## config.mk

```make
export PLATFORM = ihp-sg13g2
export DESIGN_NAME = traffic_light_multi
export DESIGN_NICKNAME = d
export VERILOG_FILES = /design/src/rtl/traffic_light_multi_pkg.sv /design/src/rtl/traffic_light_multi_tick_prescaler.sv /design/src/rtl/traffic_light_multi.sv
export SDC_FILE = /design/constraint.sdc
export NUM_CORES = 1
export LEC_CHECK = 0
export BUFFER_PORTS_ARGS = -buffer_cell sg13g2_buf_2
export CELL_PAD_IN_SITES_DETAIL_PLACEMENT = 1
export CELL_PAD_IN_SITES_GLOBAL_PLACEMENT = 1
export CORE_MARGIN = 25
export CORE_UTILIZATION = 40
export CTS_CLUSTER_SIZE = 5
export DETAILED_ROUTE_END_ITERATION = 8
export PLACE_DENSITY_LB_ADDON = 0.1
export SKIP_LAST_GASP = 1
export SYNTH_ARGS = -nofsm -noshare
export SYNTH_HDL_FRONTEND = slang
export SYNTH_SLANG_ARGS = --single-unit
export TNS_END_PERCENT = 1
```

## constraint.sdc

```tcl
create_clock -name clk -period 3.8 [get_ports clk]
set_input_delay 0.76 -clock clk [delete_from_list [all_inputs] [get_ports clk]]
set_output_delay 0.76 -clock clk [all_outputs]
set_load 0.05 [all_outputs]
```

## src/rtl/traffic_light_multi_pkg.sv

```systemverilog
// ----------------------------------------------------------------------------
// traffic_pkg
//   Shared types and helpers for the multi-direction traffic-light controller.
//   - state_t   : controller phase
//   - lamp_t    : lamp set of one approach direction {red, yellow, green}
//   - MAX_DIR   : largest supported number of approach directions
//   - phase_dur : duration in seconds of a phase (a 0 duration counts as 1)
//   - lamp_for  : lamp set of one direction in a given phase
// ----------------------------------------------------------------------------
package traffic_pkg;

   localparam int unsigned MAX_DIR = 4;

   typedef enum logic [2:0] {
      ALL_RED,
      RED_YELLOW,
      GREEN,
      YELLOW,
      PED_WALK,
      BLINK
   } state_t;

   typedef struct packed {
      logic red;
      logic yellow;
      logic green;
   } lamp_t;

   function automatic int unsigned at_least_one(input int unsigned d);
      return (d == 0) ? 1 : d;
   endfunction

   function automatic int unsigned max_u(input int unsigned a, input int unsigned b);
      return (a > b) ? a : b;
   endfunction

   function automatic int unsigned phase_dur(input state_t s,
                                             input int unsigned green_s,
                                             input int unsigned yellow_s,
                                             input int unsigned red_yellow_s,
                                             input int unsigned all_red_s,
                                             input int unsigned ped_s);
      case (s)
         RED_YELLOW: return at_least_one(red_yellow_s);
         GREEN:      return at_least_one(green_s);
         YELLOW:     return at_least_one(yellow_s);
         PED_WALK:   return at_least_one(ped_s);
         default:    return at_least_one(all_red_s);
      endcase
   endfunction

   // Only the served direction ever leaves red; BLINK drives yellow alone.
   function automatic lamp_t lamp_for(input state_t s, input logic served,
                                      input logic blink_on);
      case (s)
         RED_YELLOW: return served ? lamp_t'{1'b1, 1'b1, 1'b0} : lamp_t'{1'b1, 1'b0, 1'b0};
         GREEN:      return served ? lamp_t'{1'b0, 1'b0, 1'b1} : lamp_t'{1'b1, 1'b0, 1'b0};
         YELLOW:     return served ? lamp_t'{1'b0, 1'b1, 1'b0} : lamp_t'{1'b1, 1'b0, 1'b0};
         BLINK:      return lamp_t'{1'b0, blink_on, 1'b0};
         default:    return lamp_t'{1'b1, 1'b0, 1'b0};
      endcase
   endfunction

endpackage

```

## src/rtl/traffic_light_multi_tick_prescaler.sv

```systemverilog
// ----------------------------------------------------------------------------
// tick_prescaler
//   Divides clk down to a one-cycle pulse per second.
//   clk, rst_n : clock, asynchronous active-low reset
//   ena        : count enable; 0 freezes the count
//   sec_tick   : high in the cycle the count sits at CLK_FREQ-1 (while enabled)
// ----------------------------------------------------------------------------
module tick_prescaler #(
   parameter int unsigned CLK_FREQ = 1_000_000
) (
   input  logic clk,
   input  logic rst_n,
   input  logic ena,
   output logic sec_tick
);

   localparam int unsigned   CW = (CLK_FREQ > 1) ? $clog2(CLK_FREQ) : 1;
   localparam logic [CW-1:0] TC = CW'(CLK_FREQ - 1);

   logic [CW-1:0] count;

   // Gated by ena so a frozen count parked at TC does not emit a stuck pulse.
   assign sec_tick = ena && (count == TC);

   // NOTE: sequential state uses non-blocking assignments so every flop samples
   // pre-edge values, independent of the order the simulator runs blocks in.
   always_ff @(posedge clk or negedge rst_n) begin
      if (!rst_n)
         count <= '0;
      else if (ena)
         count <= (count == TC) ? '0 : count + 1'b1;
   end

endmodule

```

## src/rtl/traffic_light_multi.sv

```systemverilog
// ----------------------------------------------------------------------------
// traffic_light_multi
//   Round-robin traffic-light controller for NUM_DIR approach directions with
//   a latched pedestrian all-walk phase.
//   Optional: define TRAFFIC_NIGHT_BLINK_EN to enable the night flashing-yellow
//   mode driven by the night input; without it night is ignored.
//   Ports:
//     clk, rst_n          : clock, asynchronous active-low reset
//     ena                 : run enable; 0 freezes prescaler, timer and FSM
//     ped_btn             : pedestrian button (asynchronous level)
//     night               : night-mode request (asynchronous level)
//     red/yellow/green    : lamps, one bit per direction
//     ped_walk, ped_wait  : walk lamp, request-pending indicator
//     dir_idx             : currently served direction
//     sec_tick            : one-cycle pulse per second
// ----------------------------------------------------------------------------
module traffic_light_multi
   import traffic_pkg::*;
#(
   parameter int unsigned CLK_FREQ     = 1_000_000,
   parameter int unsigned NUM_DIR      = 2,
   parameter int unsigned GREEN_S      = 10,
   parameter int unsigned YELLOW_S     = 3,
   parameter int unsigned RED_YELLOW_S = 1,
   parameter int unsigned ALL_RED_S    = 1,
   parameter int unsigned PED_S        = 8
) (
   input  logic                       clk,
   input  logic                       rst_n,
   input  logic                       ena,
   input  logic                       ped_btn,
   input  logic                       night,
   output logic [NUM_DIR-1:0]         red,
   output logic [NUM_DIR-1:0]         yellow,
   output logic [NUM_DIR-1:0]         green,
   output logic                       ped_walk,
   output logic                       ped_wait,
   output logic [$clog2(NUM_DIR)-1:0] dir_idx,
   output logic                       sec_tick
);

   localparam int unsigned DIR_W   = $clog2(NUM_DIR);
   localparam int unsigned MAX_DUR = max_u(max_u(max_u(at_least_one(GREEN_S), at_least_one(YELLOW_S)),
                                                 max_u(at_least_one(RED_YELLOW_S), at_least_one(ALL_RED_S))),
                                           at_least_one(PED_S));
   localparam int unsigned TW      = $clog2(MAX_DUR + 1);

   typedef lamp_t [NUM_DIR-1:0] lamp_vec_t;

   function automatic lamp_vec_t lamps(input state_t s, input logic [DIR_W-1:0] d,
                                       input logic blink_on);
      lamp_vec_t v;
      for (int i = 0; i < NUM_DIR; i++)
         v[i] = lamp_for(s, d == DIR_W'(i), blink_on);
      return v;
   endfunction

   state_t           state;
   lamp_vec_t        lamp_q;
   logic             ped_walk_q;
   logic [DIR_W-1:0] dir_idx_q;
   logic [DIR_W-1:0] next_dir;
   logic             first_q;     // next vehicle phase serves dir 0 without advancing
   logic [TW-1:0]    timer;
   logic             phase_end;
   logic [2:0]       ped_sync;    // [1:0] synchroniser, [2] edge-detect history
   logic             ped_rise;
   logic             ped_pending;
   logic             enter_ped;
   logic             night_req;

   tick_prescaler #(.CLK_FREQ(CLK_FREQ)) u_prescaler (
      .clk      (clk),
      .rst_n    (rst_n),
      .ena      (ena),
      .sec_tick (sec_tick)
   );

`ifdef TRAFFIC_NIGHT_BLINK_EN
   logic [1:0] night_sync;

   always_ff @(posedge clk or negedge rst_n) begin
      if (!rst_n)
         night_sync <= '0;
      else
         night_sync <= {night_sync[0], night};
   end

   assign night_req = night_sync[1];
`else
   logic unused_night;

   assign unused_night = night;
   assign night_req    = 1'b0;
`endif

   // Synchroniser runs regardless of ena so presses while frozen are kept.
   always_ff @(posedge clk or negedge rst_n) begin
      if (!rst_n)
         ped_sync <= '0;
      else
         ped_sync <= {ped_sync[1:0], ped_btn};
   end

   assign ped_rise  = ped_sync[1] & ~ped_sync[2];
   assign phase_end = sec_tick &&
                      (timer == TW'(phase_dur(state, GREEN_S, YELLOW_S, RED_YELLOW_S,
                                              ALL_RED_S, PED_S) - 1));
   assign enter_ped = ena && !night_req && (state == ALL_RED) && phase_end && ped_pending;

   // A new press wins over the clear caused by entering the walk phase.
   always_ff @(posedge clk or negedge rst_n) begin
      if (!rst_n)
         ped_pending <= 1'b0;
      else if (ped_rise)
         ped_pending <= 1'b1;
      else if (enter_ped)
         ped_pending <= 1'b0;
   end

   // NOTE: every path assigns next_dir, so this stays combinational (no latch).
   always_comb begin
      next_dir = '0;
      if (!first_q && (dir_idx_q != DIR_W'(NUM_DIR - 1)))
         next_dir = dir_idx_q + 1'b1;
   end

   // Lamps are registered together with the state so they change on the same edge.
   always_ff @(posedge clk or negedge rst_n) begin
      if (!rst_n) begin
         state      <= ALL_RED;
         dir_idx_q  <= '0;
         first_q    <= 1'b1;
         timer      <= '0;
         lamp_q     <= lamps(ALL_RED, '0, 1'b0);
         ped_walk_q <= 1'b0;
      end else if (ena) begin
         if (night_req && (state != BLINK)) begin
            state      <= BLINK;
            timer      <= '0;
            lamp_q     <= lamps(BLINK, dir_idx_q, 1'b1);
            ped_walk_q <= 1'b0;
         end else if (state == BLINK) begin
            if (!night_req) begin
               // Leaving night mode restarts the rotation like a fresh reset.
               state     <= ALL_RED;
               timer     <= '0;
               dir_idx_q <= '0;
               first_q   <= 1'b1;
               lamp_q    <= lamps(ALL_RED, '0, 1'b0);
            end else if (sec_tick) begin
               lamp_q <= lamps(BLINK, dir_idx_q, ~lamp_q[0].yellow);
            end
         end else if (phase_end) begin
            timer <= '0;
            case (state)
               ALL_RED: begin
                  if (ped_pending) begin
                     state      <= PED_WALK;
                     lamp_q     <= lamps(PED_WALK, dir_idx_q, 1'b0);
                     ped_walk_q <= 1'b1;
                  end else begin
                     state     <= RED_YELLOW;
                     dir_idx_q <= next_dir;
                     first_q   <= 1'b0;
                     lamp_q    <= lamps(RED_YELLOW, next_dir, 1'b0);
                  end
               end
               RED_YELLOW: begin
                  state  <= GREEN;
                  lamp_q <= lamps(GREEN, dir_idx_q, 1'b0);
               end
               GREEN: begin
                  state  <= YELLOW;
                  lamp_q <= lamps(YELLOW, dir_idx_q, 1'b0);
               end
               default: begin
                  // YELLOW and PED_WALK both clear to ALL_RED.
                  state      <= ALL_RED;
                  lamp_q     <= lamps(ALL_RED, dir_idx_q, 1'b0);
                  ped_walk_q <= 1'b0;
               end
            endcase
         end else if (sec_tick) begin
            timer <= timer + 1'b1;
         end
      end
   end

   for (genvar i = 0; i < NUM_DIR; i++) begin : g_lamp
      assign red[i]    = lamp_q[i].red;
      assign yellow[i] = lamp_q[i].yellow;
      assign green[i]  = lamp_q[i].green;
   end

   assign ped_walk = ped_walk_q;
   assign ped_wait = ped_pending;
   assign dir_idx  = dir_idx_q;

endmodule

```

; After elaboration in Yosys (flattened, before gate mapping)
; Cells that the tools add are included.
[totals]
ff_bits = 40
latchBits = 0
ram_bits = 0
rom_bits = 0
output_inout_bits = 10
memories = 0
[classes]
addsub = 4
n_mul = 0
div = 0
magnitude_cmp = 0
eq_ne = 9
shifts = 0
mux = 32
bitwise_logic = 5
n_reduce_logical = 17
[ops]
columns = operator, n
row1 = 3-bit 2-to-1 mux, 7
row2 = "20-bit by 1-bit adder with 20-bit output, second input constant", 1
row3 = "20-bit equality test, second input constant", 1
row4 = 20-bit 2-to-1 mux, 1
row5 = 6-bit case mux with 3 select lines, 1
row6 = 1-bit 2-to-1 mux, 12
row7 = 4-bit 2-to-1 mux, 3
row8 = 6-bit 2-to-1 mux, 2
row9 = 4-bit case mux with 3 select lines, 1
row10 = 3-bit case mux with 3 select lines, 1
row11 = "3-bit by 2-bit equality test with 1-bit output, second input constant", 2
row12 = "3-bit equality test, second input constant", 2
row13 = 1-bit logical AND, 6
row14 = 2-bit nonzero test, 3
row15 = 5-bit 2-to-1 mux, 1
row16 = 5-bit AND reduction, 1
row17 = "4-bit by 1-bit adder with 4-bit output, second input constant", 1
row18 = 4-bit equality test, 1
row19 = 2-bit 2-to-1 mux, 2
row20 = 1-bit inverter, 4
row21 = 2-bit AND reduction, 2
row22 = 4-bit AND reduction, 1
row23 = "4-bit by 1-bit subtractor with 4-bit output, second input constant", 1
row24 = "3-bit by 1-bit equality test with 1-bit output, second input constant", 1
row25 = other kinds (9), 9

; Depth between registers and ports, before layout
; Gate-level depths: netlist of the first run.
[depth]
depth_word = 9
depth_mapped = 9
ltp_nobuf = 6

; By module
; Synthesis of the first run repeated with hierarchy kept, for this count alone.
[unflattened]
hier_cells = 241
hier_area_um2 = 4049.4
[modules_own_cells]
columns = mod, n_inst, cells_per_inst, area_per_inst_um2, seq_area_each_um2
row1 = traffic_light_multi, 1, 145, 2247.7, 979.8
row2 = tick_prescaler, 1, 96, 1801.7, 979.8

; Least setup slack after synthesis of the first run
; No wires, ideal clock.
[synth_path]
path_type = input port to output port
from = in ena
to = out sec_tick
arrival_ps = 1428
path_slack_ps = 1612
stages = 4
path_cell_list = nand3_1 -> nor2_1 -> nand3_1 -> inv_1
[synth_via]
elab_chain_len = 1
[synth_rtl]
columns = item, line
row1 = from (decl), traffic_light_multi.sv:30  ; input logic ena,
row2 = 1-bit logical AND, traffic_light_multi_tick_prescaler.sv:23  ; assign sec_tick = ena && (count == TC);
row3 = to (decl), traffic_light_multi.sv:39  ; output logic sec_tick
; Every way passes these cells.

; Worst setup path after layout of the first run
; Same ends and word-level chain as after synthesis.

==> metrics.md, run 1 <==
| Metric | Value |
|---|---|
| Status | `finished, final reports clean` |
| Slowest CP cell | `nand3_1` |
| Routed length per instance | `between 20 and 30 µm` |
| CTS root buf | `buf_4` |
| Post-Route WL | `6310 µm` |
| Max Root-Sink Buffers | `2` |
| Post-synthesis register bit count | `40` |
| Initial antenna violation count | `0` |
| Flop pwr share | `74.5%` |
| Critical path data arrival time | `1.82 ns` |
| Gr usage total | `4.28%` |
| Synth Warn # | `1` |
| Vias per cell | `6.91` |
| Die H | `146 µm` |
| Worst hold slack | `0.204 ns` |
| Pwr/cell area | `219 nW/µm²` |
| Final Cycle Share | `between 60% and 70%` |
| CTS tree | `built` |
| CP max FO | `6` |
| Vias in the first global route | `1677` |
| CTS sink count | `40` |
| CP startpoint kind | `input port` |
| Final Max Tran Viols | `0` |
| Design Power | `0.000855 W` |
| Critical path type | `in2out` |
| Most common cell in the synthesized netlist | `dfrbpq_1` |
| Initial Util | `about 42%` |
| Top cells by count, synth | `40 x dfrbpq_1, 22 x nand2_1, 18 x o21ai_1` |
| Sw frac | `between 10% and 20%` |
| Post-CTS Resized | `0` |
| Synth unique cells | `28` |
| Tapcells | `0` |
| Unrepaired setup endpoints after global routing | `false` |
| Final Wtd Congestion | `~0.46` |
| Area growth syn-to-layout | `7.01%` |
| Dpl hpwl | `4770 µm` |
| Final Cell Area | `3900 µm²` |
| Final min period | `between 2 and 3 ns` |
| Data required, critical path | `3.04 ns` |
| Area of placed instances | `3770 µm²` |
| Combinational Power Share | `under 10%` |
| Clock skew | `0.00748 ns` |
| Clock power frac | `21.1%` |
| CTS H-tree lvls | `3` |
| Pint | `0.000717 W` |
| Synth area leaders | `dfrbpq_1 54%, xnor2_1 4.8%, o21ai_1 4.5%` |
| DRT iter0 DRCs | `86` |
| CTS clk-pin slew, worst paths | `0.04 ns` |
| Fin nets | `243` |
| Core Box Area | `8620 µm²` |
| Post-Synthesis Net Count | `213` |
| Peak supply drop | `1360 µV` |
| Max stage delay on crit path | `0.27 ns` |
| Synth Cell Area | `3650 µm²` |
| Maxcap violations | `0` |
| Area leader, netlist | `dfrbpq_1` |
| Hold Buf Count CTS | `0` |
| First-pass GRT wire length | `between 10000 and 15000 µm` |
| Worst path cell trace | `buf_2, nand3_1, nor2_1, nand3_1, inv_1, buf_2` |
| Fmax | `387 MHz` |
| Sw Pwr | `0.000138 W` |
| Syn Inst Count | `208` |
| Die area | `21200 µm²` |
| Largest net degree at the start of global routing | `9` |
| Share of layout cells above drive strength 1 | `9.75%` |
| GRT overflow | `0` |
| Number of I/O port buffers | `13` |
| Worst skew pair latency | `0.23 ns` |
| Crit end category | `output pin` |
| Inserted Diodes | `0` |
| Share of the synthesized area in the top cell type | `between 50% and 60%` |
| Hold crit path type | `reg2reg` |
| Endpoints failing hold | `0` |
| DIE WIDTH | `about 150 µm` |
| Seq/Total Area, Yosys | `53.7%` |
| Setup_tns | `0 ns` |
| Synth Area per Inst | `approximately 18 µm²` |
| Row cnt | `24` |
| # DRC | `0` |
| P_leak | `290 nW` |
| Drt pass-1 iters | `4` |
| Final ANT Viol Nets | `0` |
| Via Count | `1630` |
| Max-fanout violation count | `0` |
| Final setup violation count | `0` |
| Ys flop type | `dfrbpq_1` |
| Io pins | `15` |
| TritonCTS Buffers | `9` |
| Worst slew pin tran | `0.491 ns` |
| Postcts setup bufs | `0` |
| Slew HR | `approximately 80%` |
==> sequential cells by signal, indices dropped and copies added, names as in the netlist <==
signal,count
red,2
first_q,1
yellow,2
dir_idx,1
ped_sync,3
ped_walk,1
green,2
ped_wait,1
timer,4
state,3
u_prescaler.count,20
==> cells in the final DEF, fill, tap and decap left out, types with 6 or more instances in the layout <==
cell type | Yosys | layout
nand2b_1 | 6 | 6
dfrbpq_1 | 40 | 40
nand2_1 | 22 | 22
nor2b_1 | 8 | 8
and2_1 | 8 | 8
nor2_1 | 14 | 14
o21ai_1 | 18 | 18
nand3_1 | 14 | 14
buf_1 | 2 | 12
buf_4 | 0 | 9
nand4_1 | 12 | 12
buf_2 | 2 | 13
xor2_1 | 7 | 7
xnor2_1 | 12 | 12
inv_1 | 8 | 8
==> path summary, 6_finish.rpt <==
check | startpoint | to | slack, ns | cells past startpoint
min reg2reg | ped_sync[0] | ped_sync[1] | 0.20 | 0
min | ped_sync[0] | ped_sync[1] | 0.20 | 0
max | ena | sec_tick | 1.22 | 6
max reg2reg | u_prescaler.count[2] | green[1] | 1.70 | 8
max in group asynchronous | rst_n | u_prescaler.count[14] | 2.52 | 3
min in group asynchronous | rst_n | red[1] | 0.74 | 1
==> power groups by stage <==
stage               combinational [W]  clock (W)  sequential, W
finish                      0.0000380   0.000180       0.000637
global placement            0.0000368          0       0.000641
floorplan                   0.0000277          0       0.000637
global route                0.0000438   0.000204       0.000640
detailed placement          0.0000384          0       0.000643
CTS                         0.0000392   0.000187       0.000637
==> per-layer routing <==
| layer | vias up | track usage, % | wire length (µm) |
|---|---|---|---|
| Metal1 | 807 | - | - |
| Metal2 | 780 | 10.9 | 3440 |
| Metal3 | 37 | 6.60 | 2680 |
| Metal4 | 6 | 0.150 | 180 |
| Metal5 | - | 0 | 12 |
==> logic make-up (layout without fill, tap and decap cells) <==
family | count (synthesis) | count (layout) | synth area share (%)
and+or+nand+nor | 102 | 102 | 25.5
AOI/OAI and AO/OA | 29 | 29 | 7.90
xor gates and xnor gates | 19 | 19 | 7.56
buffers and inverters | 14 | 42 | 3.38
muxes | 4 | 4 | 1.99
DFF | 40 | 40 | 53.7
==> worst max-delay path, delay by kind of cell <==
kind / cells / cell delay, ns
and+or+nand+nor: 3 / 0.60
buffers and inverters: 3 / 0.46
==> through the flow <==
| step | cells | setup WS (ns) | util, % |
|---|---|---|---|
| after floorplan | 208 | 1.61 | - |
| after global placement | 227 | 1.22 | 43.8 |
| after detailed placement | 227 | 1.17 | 43.8 |
| after CTS | 236 | 1.20 | 45.3 |
| after global routing | 236 | 1.10 | 45.3 |
| final | 236 | 1.22 | 45.3 |
==> area by class of cell <==
class | count | area [µm²]
fillers | 590 | 4720
repair buffers | 25 | 205
inverters | 8 | 43.5
clock buffers | 9 | 131
flip-flops and latches | 40 | 1960
multi-input cells | 154 | 1570
Power figures use the tool's default switching activity.
==> run 2, diff against run 1 <==
Clock period 3.8 ns to 2.4 ns, I/O delays scaled along.
==> run 2 against run 1 <==
Against the previous run:
- routed wire length is 0.71% lower
- clock-buffer cell count stayed put
- sequential power is 59% higher
- flip-flop and latch count stayed put
- worst setup slack worse by 0.82 ns
- via count is 1.9% lower
- critical path depth stayed put
- clock skew is 0.0026 ns lower
- cell count is 0.85% higher
- die area stayed put
- total power is 57% higher
- core utilization is 0.17 points higher
- critical endpoint unchanged
- highest routed layer is now Metal4
==> metrics.md, run 2 (synthesis results as in run 1) <==
| Metric | Value |
|---|---|
| Maxcap violations | `0` |
| Initial Util | `a little over two fifths` |
| CP max FO | `8` |
| Critical path data arrival time | `around 1.5 ns` |
| Postcts setup bufs | `0` |
| Critical path type | `in2out` |
| Largest Register | `u_prescaler.count` |
| Largest net degree at the start of global routing | `9` |
| Util after Layout | `45.5%` |
| Gr usage total | `~4.3%` |
| Worst path cell trace | `buf_2, nand3_1, nor2_1, nand3_1, inv_1, buf_2` |
| Max reg flops | `20` |
| Max stage delay on crit path | `0.24 ns` |
| Most frequent cells in the layout | `40 x dfrbpq_1, 22 x nand2_1, 18 x o21ai_1` |
| Dpl hpwl | `4830 µm` |
| Vias per cell | `6.72` |
| Via Count | `1599` |
| Core Box Area | `8620 µm²` |
| Placed Cells | `229` |
| Fmax | `499 MHz` |
| DRT iter0 DRCs | `75` |
| Final Wtd Congestion | `0.456` |
| Crit end category | `output pin` |
| Final Non-Filler Cells | `238` |
| Io pins | `15` |
| Setup_tns | `0 ns` |
| Top flop regs | `u_prescaler.count: 20 flops, timer: 4 flops` |
| Number of I/O port buffers | `13` |
| Area of the multi-input gates | `around 1600 µm²` |
| Final min period | `2.00 ns` |
| First-pass GRT wire length | `~10000 µm` |
| Final Max Tran Viols | `0` |
| Final Cycle Share | `83.5%` |
| Status | `finished, final reports clean` |
| Endpoints failing hold | `0` |
| Slowest CP cell | `nand3_1` |
| GRT overflow | `0` |
| Worst slew pin tran | `0.443 ns` |
| Crit path max-delay family | `simple AND/OR/NAND/NOR gates` |
| CTS tree | `built` |
| Max Root-Sink Buffers | `2` |
| Post-CTS Resized | `0` |
| CTS clk-pin slew, worst paths | `roughly 0.040 ns` |
| Fill cells | `584` |
| # DRC | `0` |
| Tapcells | `0` |
| Max-fanout violation count | `0` |
| Hold crit path type | `reg2reg` |
| P_leak | `290 nW` |
| Worst Path Buf+Inv | `3` |
| Die H | `146 µm` |
| TritonCTS Buffers | `9` |
| Final setup violation count | `0` |
| CTS sink count | `40` |
| Reg area | `1960 µm²` |
| Data required, critical path | `between 1.5 and 2 ns` |
| Inserted Diodes | `0` |
| Design Power | `between 0.001 and 0.0015 W` |
| Pwr/cell area | `344 nW/µm²` |
| Row cnt | `24` |
| Peak supply drop | `1860 µV` |
| Final ANT Viol Nets | `0` |
| DIE WIDTH | `between 100 and 150 µm` |
| Clock skew | `a little under 0.005 ns` |
| Fin nets | `between 200 and 250` |
| Worst hold slack | `0.201 ns` |
| Initial antenna violation count | `0` |
| Share of layout cells above drive strength 1 | `approximately a tenth` |
| Area growth syn-to-layout | `7.41%` |
| Unrepaired setup endpoints after global routing | `false` |
| Slew HR | `82.3%` |
| CP startpoint kind | `input port` |
| Routed length per instance | `26.3 µm` |
| CTS root buf | `buf_4` |
| Vias in the first global route | `1670` |
| Commonest non-fill, non-tap cell in the layout | `dfrbpq_1` |
| Hold Buf Count CTS | `0` |
| CTS H-tree lvls | `3` |
| Worst skew pair latency | `roughly 0.23 ns` |
| Post-Route WL | `6270 µm` |
| Drt pass-1 iters | `4` |
| Die area | `approximately 21000 µm²` |
run 2: cell types whose count changed in the layout (fill, tap and decap cells not counted):
| cell | change |
|---|---|
| buf_1 | +2 |
run 2: metal layers:
| metal | GRT usage, % | up-vias | wire (µm) |
|---|---|---|---|
| Metal1 | - | 815 | - |
| Metal5 | 0 | - | 0 |
| Metal4 | 0 | 0 | 148 |
| Metal2 | 11.0 | 750 | 3420 |
| Metal3 | 6.78 | 34 | 2700 |
run 2: stage by stage:
stage	setup WS, ns	area, µm²
CTS	0.357	3920
global route	0.242	3920
floorplan	0.772	3650
detailed placement	0.353	3790
global placement	0.375	3790
finish	0.396	3920
run 2: worst paths after layout:
path                                      start              endpoint  slack, ns  cells after the start
setup / recovery                            ena              sec_tick       0.40                      6
hold / removal                      ped_sync[0]           ped_sync[1]       0.20                      0
setup reg to reg           u_prescaler.count[2]              green[1]       0.64                      8
hold reg to reg                     ped_sync[0]           ped_sync[1]       0.20                      0
max in group asynchronous                 rst_n  u_prescaler.count[9]       1.39                      3
min in group asynchronous                 rst_n              green[1]       0.49                      1
run 2: where the power goes:
| group | total (W) | switching (W) | internal [W] |
|---|---|---|---|
| clock | 0.000277 | 0.000140 | 0.000137 |
| sequential | 0.00101 | 0.0000422 | 0.000967 |
| combinational | 0.0000596 | 0.0000273 | 0.0000323 |
| total | 0.00135 | 0.000210 | 0.00114 |
run 2: final cells by class:
cell class	count	area share (%)
sequential	40	50.0
multi-input combinational	154	40.0
timing repair buffer	27	5.60
clock buffer	9	3.33
inverter	8	1.11
